**src/rtl/mem_access_unit.sv**
```systemverilog
// MEM-stage controller: turns LDD/STD/PUSH/POP/CALL/RET into data-memory strobes and owns SP; LDD/POP/RET results 1 cycle later.
// CALL/RET occupy two cycles as 16-bit halves; stall is high in their first cycle only, upstream holds inputs.
module mem_access_unit #(
  parameter int ADDR_W = 10
) (
  input  logic              clk,
  input  logic              rst,
  input  logic              op_valid,
  input  logic [2:0]        op,
  input  logic [15:0]       addr_in,
  input  logic [15:0]       data_in,
  input  logic [31:0]       pc_in,
  output logic              mem_read_enable,
  output logic              mem_write_enable,
  output logic [ADDR_W-1:0] mem_read_addr,
  output logic [ADDR_W-1:0] mem_write_addr,
  output logic [15:0]       mem_write_data,
  input  logic [15:0]       mem_read_data,
  output logic              stall,
  output logic              result_valid,
  output logic [15:0]       result_data,
  output logic              pc_out_valid,
  output logic [31:0]       pc_out,
  output logic [ADDR_W-1:0] sp
);

  localparam logic [2:0] OP_LDD  = 3'd1;
  localparam logic [2:0] OP_STD  = 3'd2;
  localparam logic [2:0] OP_PUSH = 3'd3;
  localparam logic [2:0] OP_POP  = 3'd4;
  localparam logic [2:0] OP_CALL = 3'd5;
  localparam logic [2:0] OP_RET  = 3'd6;

  typedef enum logic [1:0] {IDLE, CALL2, RET2} state_t;

  state_t              state_q, state_d;
  logic [ADDR_W-1:0]   sp_q, sp_d;
  logic [15:0]         hold_q, hold_d;
  logic                result_valid_q, result_valid_d;
  logic [15:0]         result_data_q, result_data_d;
  logic                pc_out_valid_q, pc_out_valid_d;
  logic [31:0]         pc_out_q, pc_out_d;

  logic [ADDR_W-1:0]   addr_lo, sp_p1, sp_p2, sp_m1, sp_m2;
  logic                unused_addr_hi;

  // SP arithmetic wraps modulo 2^ADDR_W by construction of the width.
  assign addr_lo        = addr_in[ADDR_W-1:0];
  assign unused_addr_hi = ^addr_in[15:ADDR_W];
  assign sp_p1          = sp_q + ADDR_W'(1);
  assign sp_p2          = sp_q + ADDR_W'(2);
  assign sp_m1          = sp_q - ADDR_W'(1);
  assign sp_m2          = sp_q - ADDR_W'(2);

  always_ff @(posedge clk) begin
    if (rst) begin
      state_q        <= IDLE;
      sp_q           <= '1;
      hold_q         <= '0;
      result_valid_q <= 1'b0;
      result_data_q  <= '0;
      pc_out_valid_q <= 1'b0;
      pc_out_q       <= '0;
    end else begin
      state_q        <= state_d;
      sp_q           <= sp_d;
      hold_q         <= hold_d;
      result_valid_q <= result_valid_d;
      result_data_q  <= result_data_d;
      pc_out_valid_q <= pc_out_valid_d;
      pc_out_q       <= pc_out_d;
    end
  end

  always_comb begin
    state_d        = state_q;
    sp_d           = sp_q;
    hold_d         = hold_q;
    result_valid_d = 1'b0;
    result_data_d  = result_data_q;
    pc_out_valid_d = 1'b0;
    pc_out_d       = pc_out_q;
    if (op_valid) begin
      case (state_q)
        IDLE: begin
          case (op)
            OP_LDD: begin
              result_valid_d = 1'b1;
              result_data_d  = mem_read_data;
            end
            OP_PUSH: sp_d = sp_m1;
            OP_POP: begin
              sp_d           = sp_p1;
              result_valid_d = 1'b1;
              result_data_d  = mem_read_data;
            end
            OP_CALL: state_d = CALL2;
            OP_RET: begin
              hold_d  = mem_read_data;
              state_d = RET2;
            end
            default: ;
          endcase
        end
        CALL2: begin
          sp_d    = sp_m2;
          state_d = IDLE;
        end
        RET2: begin
          pc_out_d       = {mem_read_data, hold_q};
          pc_out_valid_d = 1'b1;
          sp_d           = sp_p2;
          state_d        = IDLE;
        end
        default: state_d = IDLE;
      endcase
    end
  end

  always_comb begin
    mem_read_enable  = 1'b0;
    mem_write_enable = 1'b0;
    mem_read_addr    = '0;
    mem_write_addr   = '0;
    mem_write_data   = '0;
    stall            = 1'b0;
    if (!rst && op_valid) begin
      case (state_q)
        IDLE: begin
          case (op)
            OP_LDD: begin
              mem_read_enable = 1'b1;
              mem_read_addr   = addr_lo;
            end
            OP_STD: begin
              mem_write_enable = 1'b1;
              mem_write_addr   = addr_lo;
              mem_write_data   = data_in;
            end
            OP_PUSH: begin
              mem_write_enable = 1'b1;
              mem_write_addr   = sp_q;
              mem_write_data   = data_in;
            end
            OP_POP: begin
              mem_read_enable = 1'b1;
              mem_read_addr   = sp_p1;
            end
            OP_CALL: begin
              mem_write_enable = 1'b1;
              mem_write_addr   = sp_q;
              mem_write_data   = pc_in[31:16];
              stall            = 1'b1;
            end
            OP_RET: begin
              mem_read_enable = 1'b1;
              mem_read_addr   = sp_p1;
              stall           = 1'b1;
            end
            default: ;
          endcase
        end
        CALL2: begin
          mem_write_enable = 1'b1;
          mem_write_addr   = sp_m1;
          mem_write_data   = pc_in[15:0];
        end
        RET2: begin
          mem_read_enable = 1'b1;
          mem_read_addr   = sp_p2;
        end
        default: ;
      endcase
    end
  end

  assign result_valid = result_valid_q;
  assign result_data  = result_data_q;
  assign pc_out_valid = pc_out_valid_q;
  assign pc_out       = pc_out_q;
  assign sp           = sp_q;

endmodule

```
**config.mk**
```make
export PLATFORM = asap7
export DESIGN_NAME = mem_access_unit
export DESIGN_NICKNAME = d
export VERILOG_FILES = /design/src/rtl/mem_access_unit.sv
export SDC_FILE = /design/constraint.sdc
export NUM_CORES = 1
export LEC_CHECK = 0
export ABC_AREA = 1
export BUFFER_PORTS_ARGS = -buffer_cell BUFx2_ASAP7_75t_R
export CAP_MARGIN = 20
export CORE_UTILIZATION = 45
export CORNER = BC
export CTS_CLUSTER_DIAMETER = 25
export DETAILED_ROUTE_END_ITERATION = 6
export PLACE_DENSITY = 0.72
export RECOVER_POWER = 25
export SKIP_LAST_GASP = 1
export SYNTH_ARGS = -nofsm -noshare
export SYNTH_HDL_FRONTEND = slang
export SYNTH_SLANG_ARGS = --single-unit
```
**constraint.sdc**
```tcl
# times in ps, capacitances in fF
create_clock -name clk -period 340 [get_ports clk]
set_input_delay 34 -clock clk [delete_from_list [all_inputs] [get_ports clk]]
set_output_delay 34 -clock clk [all_outputs]
set_load 3 [all_outputs]
```
==> results of run 1 <==
## power groups by stage
stage | logic (W) | registers (W) | clock network (W)
after floorplan | 0.000190 | 0.000383 | 0
after global placement | 0.000235 | 0.000390 | 0
after detailed placement | 0.000238 | 0.000390 | 0
after CTS | 0.000239 | 0.000377 | 0.000254
after global routing | 0.000249 | 0.000378 | 0.000263
final | 0.000239 | 0.000377 | 0.000252
## cells by family (layout without fill, tap and decap cells)
kind of cell	after synthesis	count (layout)	share of synthesized area, %
buffers and inverters	143	306	10.7
and+or+nand+nor	156	156	19.6
DFF	78	78	31.1
AOI/OAI and AO/OA	231	231	36.5
xor gates and xnor gates	10	10	2.19
## placed cells by master (no fill, tap or decap), types with 10 or more instances in the layout
cell and n:
BUFx2 182, INVx1 94, NAND2x1 82, DFFHQNx1 78, OA211x2 49, OA21x2 43
OAI21x1 34, NOR2x1 33, AOI21x1 24, AO21x1 20, AO22x1 19, AO32x1 18
AND2x2 17, OAI22x1 12, AOI22x1 12, XOR2x2 10
## flip-flops by register name (all words and copies together), names as in the netlist
name and count:
hold_q 16, pc_out 32, pc_out_valid 1, result_data 16, result_valid 1, sp 10
state_q 2
## through the flow
stage	setup WS, ps	utilization [%]	cells	hold WS (ps)
2_1_floorplan	121	-	618	39.6
3_3_place_gp	71.8	55.0	856	50.6
3_5_place_dp	70.8	55.0	856	50.9
4_1_cts	24.3	56.2	872	0.736
5_1_grt	12.2	56.2	873	0.0272
6_report	23.5	56.2	873	2.06
## critical path: stages, from the launching register on
cell      delay [ps]
DFFHQNx1          58
NAND2x2           27
NOR2x1            29
NAND2x1           23
INVx1             10
NAND2x1           11
NOR2x1            14
OR4x1             33
OAI21x1            7
BUFx2             19
## how the worst max path moves through the flow
stage | startpoint | endpoint | slack, ps | cells after the start
floorplan | sp[2] | mem_write_addr[8] | 121 | 9
global placement | op[2] | result_data[1] | 72 | 9
detailed placement | op[2] | result_data[2] | 71 | 9
CTS | sp[1] | mem_write_addr[8] | 24 | 9
global route | sp[1] | mem_write_addr[8] | 12 | 9
finish | sp[1] | mem_write_addr[8] | 24 | 9
## layout make-up
class / instances / area [µm²] / share of cell area, %
repair buffers: 189 / 14.0 / 15.8
well taps: 92 / 2.68 / 3.03
inverters: 101 / 4.55 / 5.13
clock inverters: 3 / 0.292 / 0.329
flip-flops and latches: 78 / 22.7 / 25.7
clock buffers: 13 / 1.62 / 1.83
multi-input cells: 397 / 42.7 / 48.2
## per-layer routing
layer  routed length, µm  track usage (%)
M7                     0                0
M5                   121             3.84
M3                   839             19.4
M2                   662             22.8
M4                   197             2.91
M6                     0                0
## timing repair
action / in CTS / in global routing
hold buffers: 0 / 1
endpoints found under the hold margin: 0 / 1
endpoints found under the setup margin: 0 / 0
==> impl_results.rst, run 1 <==
.. list-table::
   :header-rows: 1

   * - Metric
     - Value
   * - Post-CTS Resized
     - 0
   * - Max-cap violations
     - 0
   * - Vias in the first global route
     - 5905
   * - Post-synthesis instance area
     - approximately 73 µm²
   * - Fraction of layout cells with a size suffix above 1
     - 43.0%
   * - Part of the power in registers
     - a little over two fifths
   * - Setup-failing EPs final
     - 0
   * - Worst flop-to-flop path endpoint
     - pc_out[20]
   * - Total Power
     - 0.000869 W
   * - Buffers from clock root to sink, at most
     - 2
   * - Total number of nets in the final design
     - 862
   * - Number of I/O port buffers
     - 178
   * - Horizontal extent of the die
     - 14.8 µm
   * - Weighted congestion at the end of routability-driven global placement
     - between 0.5 and 0.6
   * - Warnings, synthesis
     - 1
   * - Relative contribution of combinational cells to total power
     - 27.5%
   * - Capture endpoint of the worst hold path
     - hold_q[3]
   * - Static Leak
     - roughly 57 nW
   * - Final count of hold timing violations
     - 0
   * - Type of element launching the critical path
     - register
   * - Die ar.
     - 218 µm²
   * - Setup total negative slack
     - 0 ps
   * - Wire length reported by the detailed router
     - 1820 µm
   * - CP Class
     - register to output pin
   * - Nets in the synthesized netlist
     - 704
   * - Number of placement rows
     - 46
   * - Cell at the root of the clock tree
     - BUFx4
   * - Top cells by area in the synthesized netlist
     - DFFHQNx1 31%, NAND2x1 9.9%, OA211x2 7.8%
   * - Post-DRT Antenna Nets
     - 0
   * - Antenna fix cells
     - 0
   * - Number of design rule violations left after detail routing
     - 0
   * - Htree depth
     - 3
   * - Share of the clock period used by the worst path after layout
     - 93.1%
   * - RSZ-0062 raised after global routing
     - false
   * - Flip-flop and latch count after synthesis
     - 78
   * - Clock latency of the later-clocked register in the worst-skew pair
     - approximately 48 ps
   * - Clock network fraction of design power
     - 29.1%
   * - Boundary Pins
     - 185
   * - Total clock buffers created by CTS
     - 9
   * - Data arrival time of the critical path
     - 282 ps
   * - TritonCTS clock tree
     - built
   * - Library cell with the highest instance count after synthesis
     - INVx1
   * - Per-cell via count in the routed design
     - 7.14
   * - Min-Delay Path Depth
     - 2
   * - Area share of the largest cell type after synthesis
     - 31.1%
   * - Area added between synthesis and finish
     - 21.1%
   * - Die boundary height
     - 14.8 µm
   * - Number of filler cells placed in the layout
     - 857
   * - Run status
     - finished, final reports clean
   * - Starting Density
     - 46.4%
   * - Library cell occupying the most area in the post-synthesis netlist
     - DFFHQNx1
   * - GR Overflow Total
     - 0
   * - Worst Hold Launch
     - mem_read_data[3]
   * - Kind of capture point of the worst setup path
     - output pin
   * - Total routing resource utilization after global routing
     - 10.0%
   * - Highest fanout seen on the critical path
     - 7
   * - Post-route standard cell area excluding fillers
     - roughly 89 µm²
   * - List of most frequent post-synthesis cells
     - 94 x INVx1, 83 x NAND2x1, 78 x DFFHQNx1
   * - Max-slew headroom at the worst pin
     - 68.8%
   * - 1st-pass router iterations
     - 4
   * - Max Clock Skew
     - 3.60 ps
   * - Max Freq
     - approximately 3200 MHz
   * - Fraction of registers with async set or reset after synthesis
     - 0%
   * - Total clock sinks
     - ~80
   * - Critical path data required time
     - between 300 and 400 ps
   * - Mean area per synthesized cell
     - 0.118 µm²
   * - Worst Hold Class
     - input pin to register
   * - Worst reg2reg path depth
     - 6
   * - Iteration-0 DRC count of the detailed router
     - 118
   * - Post-CTS setup buffer count
     - 0
   * - Clk slew on worst S/H paths
     - between 20 and 25 ps
   * - Post-DP HPWL
     - 1390 µm
   * - Placeable core area
     - 158 µm²
   * - Maximum vdd drop
     - around 0.0026 V
   * - FF-to-FF setup slack
     - roughly 110 ps
   * - Post-Syn Instances
     - 618
   * - Maximum number of pins on one net before global-route repair
     - 45
   * - Power Internal
     - about 0.00059 W
   * - Number of different library cells in the post-synthesis netlist
     - 27
   * - Startpoint of the most critical register-to-register path
     - state_q[0]
   * - Pwr per Cell Area
     - 9800 nW/µm²
   * - Total via count in the routed design
     - 6237
   * - Crit path time final
     - 316 ps
   * - Proportion of total power due to net switching
     - 32.2%
   * - Post-DP Area
     - slightly below 90 µm²
   * - Routed length per placed instance
     - between 2 and 2.5 µm
   * - Transition time at the pin with the least slew margin
     - 99.8 ps
   * - Share of the yosys chip area belonging to registers
     - 31.1%
   * - Slew Viols, Final
     - 0
   * - Switching pwr
     - 0.000280 W
   * - Most frequently used flop master after synthesis
     - DFFHQNx1
   * - Wire length of the first global-routing pass
     - around 2800 µm
No activity file was read; power rests on OpenSTA's default activity.
==> run 2, diff against run 1 <==
- CELL_PAD_IN_SITES_DETAIL_PLACEMENT: unset -> 1
- CELL_PAD_IN_SITES_GLOBAL_PLACEMENT: unset -> 1
- CORE_MARGIN: unset -> 3
- CORE_UTILIZATION: 45 -> 43
- PLACE_DENSITY: 0.72 -> unset
- PLACE_DENSITY_LB_ADDON: unset -> 0.08
==> run 2 against run 1 <==
First-iteration DRC count is 14% higher. Fmax up 0.73%. Total power up 5.4%. Count of clock-buffer cells in the layout shrank 1. Register-to-register slack better by 2 ps. Die area increased by 67%. Clock skew fell by 0.50 ps. Core utilization is 1.8 points lower.
==> impl_results.rst, run 2 (synthesis results as in run 1) <==
.. list-table::
   :header-rows: 1

   * - Metric
     - Value
   * - TritonCTS clock tree
     - built
   * - CP Class
     - register to output pin
   * - Wire length reported by the detailed router
     - 2320 µm (+27%)
   * - Highest fanout seen on the critical path
     - 7 (unchanged)
   * - Clock network fraction of design power
     - 32.1% (+3.0 points)
   * - Max Freq
     - 3180 MHz (+0.73%)
   * - Kind of capture point of the worst setup path
     - output pin
   * - Slew Viols, Final
     - 0 (unchanged)
   * - Final count of hold timing violations
     - 0 (unchanged)
   * - Post-CTS Resized
     - 0 (unchanged)
   * - Switching pwr
     - 0.000294 W (+5.0%)
   * - Setup-failing EPs final
     - 0 (unchanged)
   * - Worst Hold Launch
     - mem_read_data[6]
   * - Transition time at the pin with the least slew margin
     - 157 ps (+56.9 ps)
   * - Boundary Pins
     - 185 (unchanged)
   * - Routed length per placed instance
     - 2.61 µm (+25%)
   * - Iteration-0 DRC count of the detailed router
     - 134 (+14%)
   * - Max Clock Skew
     - 3.10 ps (-0.501 ps)
   * - Horizontal extent of the die
     - 19.0 µm (+29%)
   * - Post-Layout Cell Count
     - 886 (+1.5%)
   * - Fraction of layout cells with a size suffix above 1
     - 43.8% (+0.79 points)
   * - Buffers from clock root to sink, at most
     - 2 (unchanged)
   * - Per-cell via count in the routed design
     - 7.11 (-0.42%)
   * - Die ar.
     - 363 µm² (+67%)
   * - Worst Hold Class
     - input pin to register
   * - Number of placement rows
     - 47 (+2.2%)
   * - Worst flop-to-flop path endpoint
     - sp[2]
   * - Setup total negative slack
     - 0 ps (unchanged)
   * - Area added between synthesis and finish
     - 22.7%
   * - Max FFs per register
     - 32 (unchanged)
   * - Die boundary height
     - 19.0 µm (+29%)
   * - Clk slew on worst S/H paths
     - 20 ps (about the same)
   * - Maximum number of pins on one net before global-route repair
     - 65 (+44%)
   * - Post-DP Area
     - 86.7 µm² (about the same)
   * - Vias in the first global route
     - 6233 (+5.6%)
   * - Htree depth
     - 3 (unchanged)
   * - Total number of nets in the final design
     - 873 (+1.3%)
   * - Total via count in the routed design
     - 6303 (+1.1%)
   * - Proportion of total power due to net switching
     - 32.1% (-0.13 points)
   * - Data arrival time of the critical path
     - 280 ps (-2 ps)
   * - Total clock sinks
     - 78 (unchanged)
   * - Placeable core area
     - 165 µm² (+4.8%)
   * - Run status
     - finished, final reports clean
   * - Crit path time final
     - 314 ps (-2.29 ps)
   * - FF-to-FF setup slack
     - 113 ps (+2 ps)
   * - Total routing resource utilization after global routing
     - 7.47% (-2.6 points)
   * - Max-slew headroom at the worst pin
     - 51.0% (-18 points)
   * - Commonest non-fill, non-tap cell in the layout
     - BUFx2
   * - Worst reg2reg path depth
     - 8 (+2)
   * - Max-cap violations
     - 0 (unchanged)
   * - Clock latency of the later-clocked register in the worst-skew pair
     - 49 ps (about the same)
   * - Number of I/O port buffers
     - 178 (unchanged)
   * - Antenna fix cells
     - 0 (unchanged)
   * - Maximum vdd drop
     - 0.00412 V (+58%)
   * - GR Overflow Total
     - 0 (unchanged)
   * - Number of instances in the placed design
     - 858 (+0.23%)
   * - Post-DRT Antenna Nets
     - 0 (unchanged)
   * - Startpoint of the most critical register-to-register path
     - state_q[0]
   * - Relative contribution of combinational cells to total power
     - 26.6% (-0.9 points)
   * - Starting Density
     - 44.3% (-2.1 points)
   * - Weighted congestion at the end of routability-driven global placement
     - 0.555 (-3.3%)
   * - Min-Delay Path Depth
     - 2 (unchanged)
   * - Wire length of the first global-routing pass
     - 3420 µm (+22%)
   * - Post-DP HPWL
     - 1820 µm (+32%)
   * - Critical path data required time
     - 306 ps (about the same)
   * - Part of the power in registers
     - 41.3% (-2.1 points)
   * - Pwr per Cell Area
     - 10200 nW/µm² (+4.0%)
   * - Cell at the root of the clock tree
     - BUFx4
   * - Share of the clock period used by the worst path after layout
     - 92.4% (-0.67 points)
   * - Type of element launching the critical path
     - register
   * - Total Power
     - 0.000915 W (+5.4%)
   * - Number of design rule violations left after detail routing
     - 0 (unchanged)
   * - Highest-count cells in the layout ignoring fill and taps
     - 192 x BUFx2, 94 x INVx1, 82 x NAND2x1
   * - Static Leak
     - 58.1 nW (+1.4%)
   * - Total clock buffers created by CTS
     - 9 (unchanged)
   * - RSZ-0062 raised after global routing
     - false
   * - 1st-pass router iterations
     - 4 (unchanged)
   * - Post-route standard cell area excluding fillers
     - 89.8 µm² (+1.4%)
   * - Capture endpoint of the worst hold path
     - hold_q[6]
   * - Power Internal
     - 0.000621 W (+5.6%)
run 2: cell types whose count changed in the layout (fill, tap and decap cells not counted), sizes merged:
cell,change
BUF,+10
INV,+1
run 2: worst max-delay path by stage:
stage / depth (start not counted) / to / slack (ps) / start
detailed placement: 10 / result_data[4] / 70 / op[2]
floorplan: 9 / mem_write_addr[8] / 121 / sp[2]
global placement: 10 / result_data[5] / 76 / op[2]
CTS: 9 / mem_write_addr[8] / 25 / sp[1]
finish: 9 / mem_write_addr[8] / 26 / sp[1]
global route: 9 / mem_write_addr[8] / 12 / sp[1]
run 2: per-stage QoR:
stage               utilization, %  hold slack [ps]  setup WS (ps)
finish                        54.4             2.43           25.8
global placement              52.5             50.7           75.8
CTS                           54.2          0.00266           24.9
floorplan                        -             39.6            121
global route                  54.4           0.0250           12.4
detailed placement            52.5             50.9           69.8
run 2: worst max-delay path, stage by stage (launching register included):
cell      delay (ps)
DFFHQNx1          57
NAND2x2           27
NOR2x1            29
NAND2x1           23
INVx1             10
NAND2x1           12
NOR2x1            13
OR4x1             31
OAI21x1            6
BUFx2             20
run 2: repair_timing:
item / 4_1_cts / 5_1_grt
hold buffers: 8 / 4
setup buffers: 0 / 0
endpoints found under the hold margin: 8 / 4
run 2: power by group through the flow:
stage | registers [W] | clock network, W | logic (W)
after floorplan | 0.000383 | 0 | 0.000190
after global placement | 0.000391 | 0 | 0.000238
after detailed placement | 0.000391 | 0 | 0.000241
after CTS | 0.000378 | 0.000297 | 0.000244
after global routing | 0.000378 | 0.000306 | 0.000255
final | 0.000378 | 0.000294 | 0.000244
run 2: final cells by class:
cell class	count	area, µm²
fill	1284	75.3
multi-input combinational	397	42.7
sequential	78	22.7
timing repair buffer	200	14.8
inverter	101	4.55
tap	94	2.74
clock buffer	12	1.87
clock inverter	4	0.394
run 2: per-layer routing:
metal,vias up,global-route usage [%],wire [µm]
M5,4,4.47,218
M2,3371,13.1,743
M4,141,4.65,293
M7,-,0,0
M3,349,14.5,1060
M1,2434,-,-
M6,4,0,0
==> run 3, diff against run 2 <==
==> constraint.sdc (replaced) <==
# times in ps, capacitances in fF
create_clock -name clk -period 340 [get_ports clk]
set_input_delay 34 -clock clk [delete_from_list [all_inputs] [get_ports clk]]
set_output_delay 34 -clock clk [all_outputs]
set_load 0.5 [all_outputs]
==> run 3 against run 2 <==
Register-to-register slack hardly changed. Setup slack better by 1.7 ps. Global-route usage hardly changed. Routed wire length is 0.26% lower. Combinational power is 6% lower. Worst hold slack better by 0.59 ps. Via count is 1.4% lower.
==> impl_results.rst, run 3 (synthesis results as in run 1) <==
.. list-table::
   :header-rows: 1

   * - Metric
     - Value
   * - Clock network fraction of design power
     - 25.9% (-6.2 points)
   * - GR Overflow Total
     - 0 (unchanged)
   * - Total clock sinks
     - 78 (unchanged)
   * - Part of the power in registers
     - 46.1% (+4.8 points)
   * - Transition time at the pin with the least slew margin
     - 153 ps (-4.10 ps)
   * - Per-cell via count in the routed design
     - 7.01 (-1.5%)
   * - Max-slew headroom at the worst pin
     - 52.3% (+1.3 points)
   * - Wire length reported by the detailed router
     - 2310 µm (-0.26%)
   * - Fraction of layout cells with a size suffix above 1
     - 43.9% (+0.071 points)
   * - Commonest non-fill, non-tap cell in the layout
     - BUFx2
   * - Placeable core area
     - 165 µm² (unchanged)
   * - Die ar.
     - 363 µm² (unchanged)
   * - Total stage count of the critical path
     - 9 (unchanged)
   * - Weighted congestion at the end of routability-driven global placement
     - 0.549 (-1.1%)
   * - Number of placement rows
     - 47 (unchanged)
   * - Post-DP HPWL
     - 1820 µm (-0.38%)
   * - Post-Layout Cell Count
     - 887 (+0.11%)
   * - Wire length of the first global-routing pass
     - 3430 µm (+0.20%)
   * - Htree depth
     - 3 (unchanged)
   * - Worst reg2reg path depth
     - 8 (unchanged)
   * - Worst Hold Class
     - input pin to register
   * - Run status
     - finished, final reports clean
   * - Pwr per Cell Area
     - 9180 nW/µm² (-10%)
   * - Crit path time final
     - 312 ps (-1.72 ps)
   * - Maximum vdd drop
     - 0.00234 V (-43%)
   * - Data arrival time of the critical path
     - 278 ps (-2 ps)
   * - CP Cell Sequence
     - NAND2x2 > NOR2x1 > NAND2x1 > INVx1 > NAND2x1 > NOR2x1 > OR4x1 > OAI21x1 > BUFx2
   * - Maximum number of pins on one net before global-route repair
     - 50 (-23%)
   * - Total clock buffers created by CTS
     - 9 (unchanged)
   * - Setup total negative slack
     - 0 ps (unchanged)
   * - Number of design rule violations left after detail routing
     - 0 (unchanged)
   * - Antenna fix cells
     - 0 (unchanged)
   * - Family with the most delay on the worst path
     - simple AND/OR/NAND/NOR gates
   * - Iteration-0 DRC count of the detailed router
     - 144 (+7.5%)
   * - Post-route standard cell area excluding fillers
     - 89.2 µm² (-0.73%)
   * - Vias in the first global route
     - 6160 (-1.2%)
   * - Type of element launching the critical path
     - register
   * - 1st-pass router iterations
     - 4 (unchanged)
   * - Total Power
     - 0.000818 W (-11%)
   * - Max Freq
     - 3200 MHz (+0.55%)
   * - Total routing resource utilization after global routing
     - 7.45% (-0.019 points)
   * - Boundary Pins
     - 185 (unchanged)
   * - Number of instances in the placed design
     - 858 (unchanged)
   * - Number of I/O port buffers
     - 178 (unchanged)
   * - Highest-count cells in the layout ignoring fill and taps
     - 193 x BUFx2, 94 x INVx1, 82 x NAND2x1
   * - Setup WS pre-CTS
     - 68.7 ps (-1.08 ps)
   * - PnR worst setup slack
     - 27.6 ps (+1.72 ps)
   * - Relative contribution of combinational cells to total power
     - 28.0% (+1.4 points)
   * - Proportion of total power due to net switching
     - 33.1% (+1.0 points)
   * - CP Class
     - register to output pin
   * - Kind of capture point of the worst setup path
     - output pin
   * - Buffers from clock root to sink, at most
     - 2 (unchanged)
   * - Power Internal
     - 0.000547 W (-12%)
   * - Crit path buffers/inverters
     - 2 (unchanged)
   * - Post-DRT Antenna Nets
     - 0 (unchanged)
   * - Static Leak
     - 57.4 nW (-1.2%)
   * - TritonCTS clock tree
     - built
   * - Total number of nets in the final design
     - 875 (+0.23%)
   * - Cell with the biggest individual delay on the critical path
     - DFFHQNx1
   * - Share of the clock period used by the worst path after layout
     - 91.9% (-0.51 points)
   * - Cell at the root of the clock tree
     - BUFx4
   * - Max Clock Skew
     - 4.13 ps (+1.03 ps)
   * - Post-DP Area
     - 86.7 µm² (unchanged)
   * - Min-Delay Path Depth
     - 2 (unchanged)
   * - Die boundary height
     - 19.0 µm (unchanged)
   * - Starting Density
     - 44.3% (unchanged)
   * - Switching pwr
     - 0.000271 W (-7.8%)
   * - Max-cap violations
     - 0 (unchanged)
   * - Critical path data required time
     - 306 ps (about the same)
   * - Max stage delay on crit path
     - 58 ps (about the same)
   * - RSZ-0062 raised after global routing
     - false
   * - Routed length per placed instance
     - 2.60 µm (-0.37%)
   * - Slew Viols, Final
     - 0 (unchanged)
   * - Total via count in the routed design
     - 6214 (-1.4%)
   * - Max FFs per register
     - 32 (unchanged)
   * - Clock latency of the later-clocked register in the worst-skew pair
     - 49 ps (about the same)
   * - Post-CTS Resized
     - 0 (unchanged)
   * - Clk slew on worst S/H paths
     - 20 ps (about the same)
   * - Setup-failing EPs final
     - 0 (unchanged)
   * - Area added between synthesis and finish
     - 21.8%
   * - Highest fanout seen on the critical path
     - 7 (unchanged)
   * - Final count of hold timing violations
     - 0 (unchanged)
   * - Horizontal extent of the die
     - 19.0 µm (unchanged)
-- run 3: cell count changes in the layout (fill, tap and decap cells not counted), sizes merged --
cell	delta
INV	+1
-- run 3: final cells by class --
cell class / instances / area, µm²
inverter: 101 / 4.55
tap: 94 / 2.74
clock inverter: 5 / 0.423
sequential: 78 / 22.7
fill: 1287 / 76.0
multi-input combinational: 397 / 42.7
clock buffer: 10 / 1.04
timing repair buffer: 202 / 15.0
-- run 3: power by group through the flow --
stage	combinational (W)	clock, W	sequential, W
final	0.000229	0.000212	0.000377
after global routing	0.000241	0.000225	0.000378
after CTS	0.000228	0.000215	0.000377
after detailed placement	0.000226	0	0.000390
after global placement	0.000223	0	0.000390
after floorplan	0.000175	0	0.000383
-- run 3: repair_timing --
item | in CTS | in global routing
hold endpoints to repair | 4 | 10
setup endpoints to repair | 0 | 0
hold buffers | 4 | 10
setup buffers | 0 | 0
-- run 3: worst register-to-register path, delay by kind of cell (launching register included) --
family,cells,stage delay [ps]
simple gates,5,122
flops,1,59
compound gates,3,30
-- run 3: metal layers --
layer | vias to the layer above | routed length [µm] | global-route usage [%]
M7 | - | 1 | 0
M6 | 6 | 0 | 0
M5 | 6 | 221 | 4.31
M4 | 133 | 282 | 4.51
M3 | 348 | 1030 | 14.2
M2 | 3284 | 774 | 13.6
M1 | 2437 | - | -
-- run 3: through the flow --
stage | hold slack, ps | utilization (%)
CTS | 0.178 | 53.6
global route | 0.282 | 54.0
detailed placement | 51.1 | 52.5
finish | 3.01 | 54.0
floorplan | 39.6 | -
global placement | 50.7 | 52.5
-- run 3: final timing paths --
check | from | slack, ps | end
worst max register to register | sp[1] | 114 | sp[9]
worst max-delay path | sp[1] | 28 | mem_write_addr[8]
worst min register to register | hold_q[14] | 49 | pc_out[14]
worst min-delay path | mem_read_data[1] | 3 | hold_q[1]
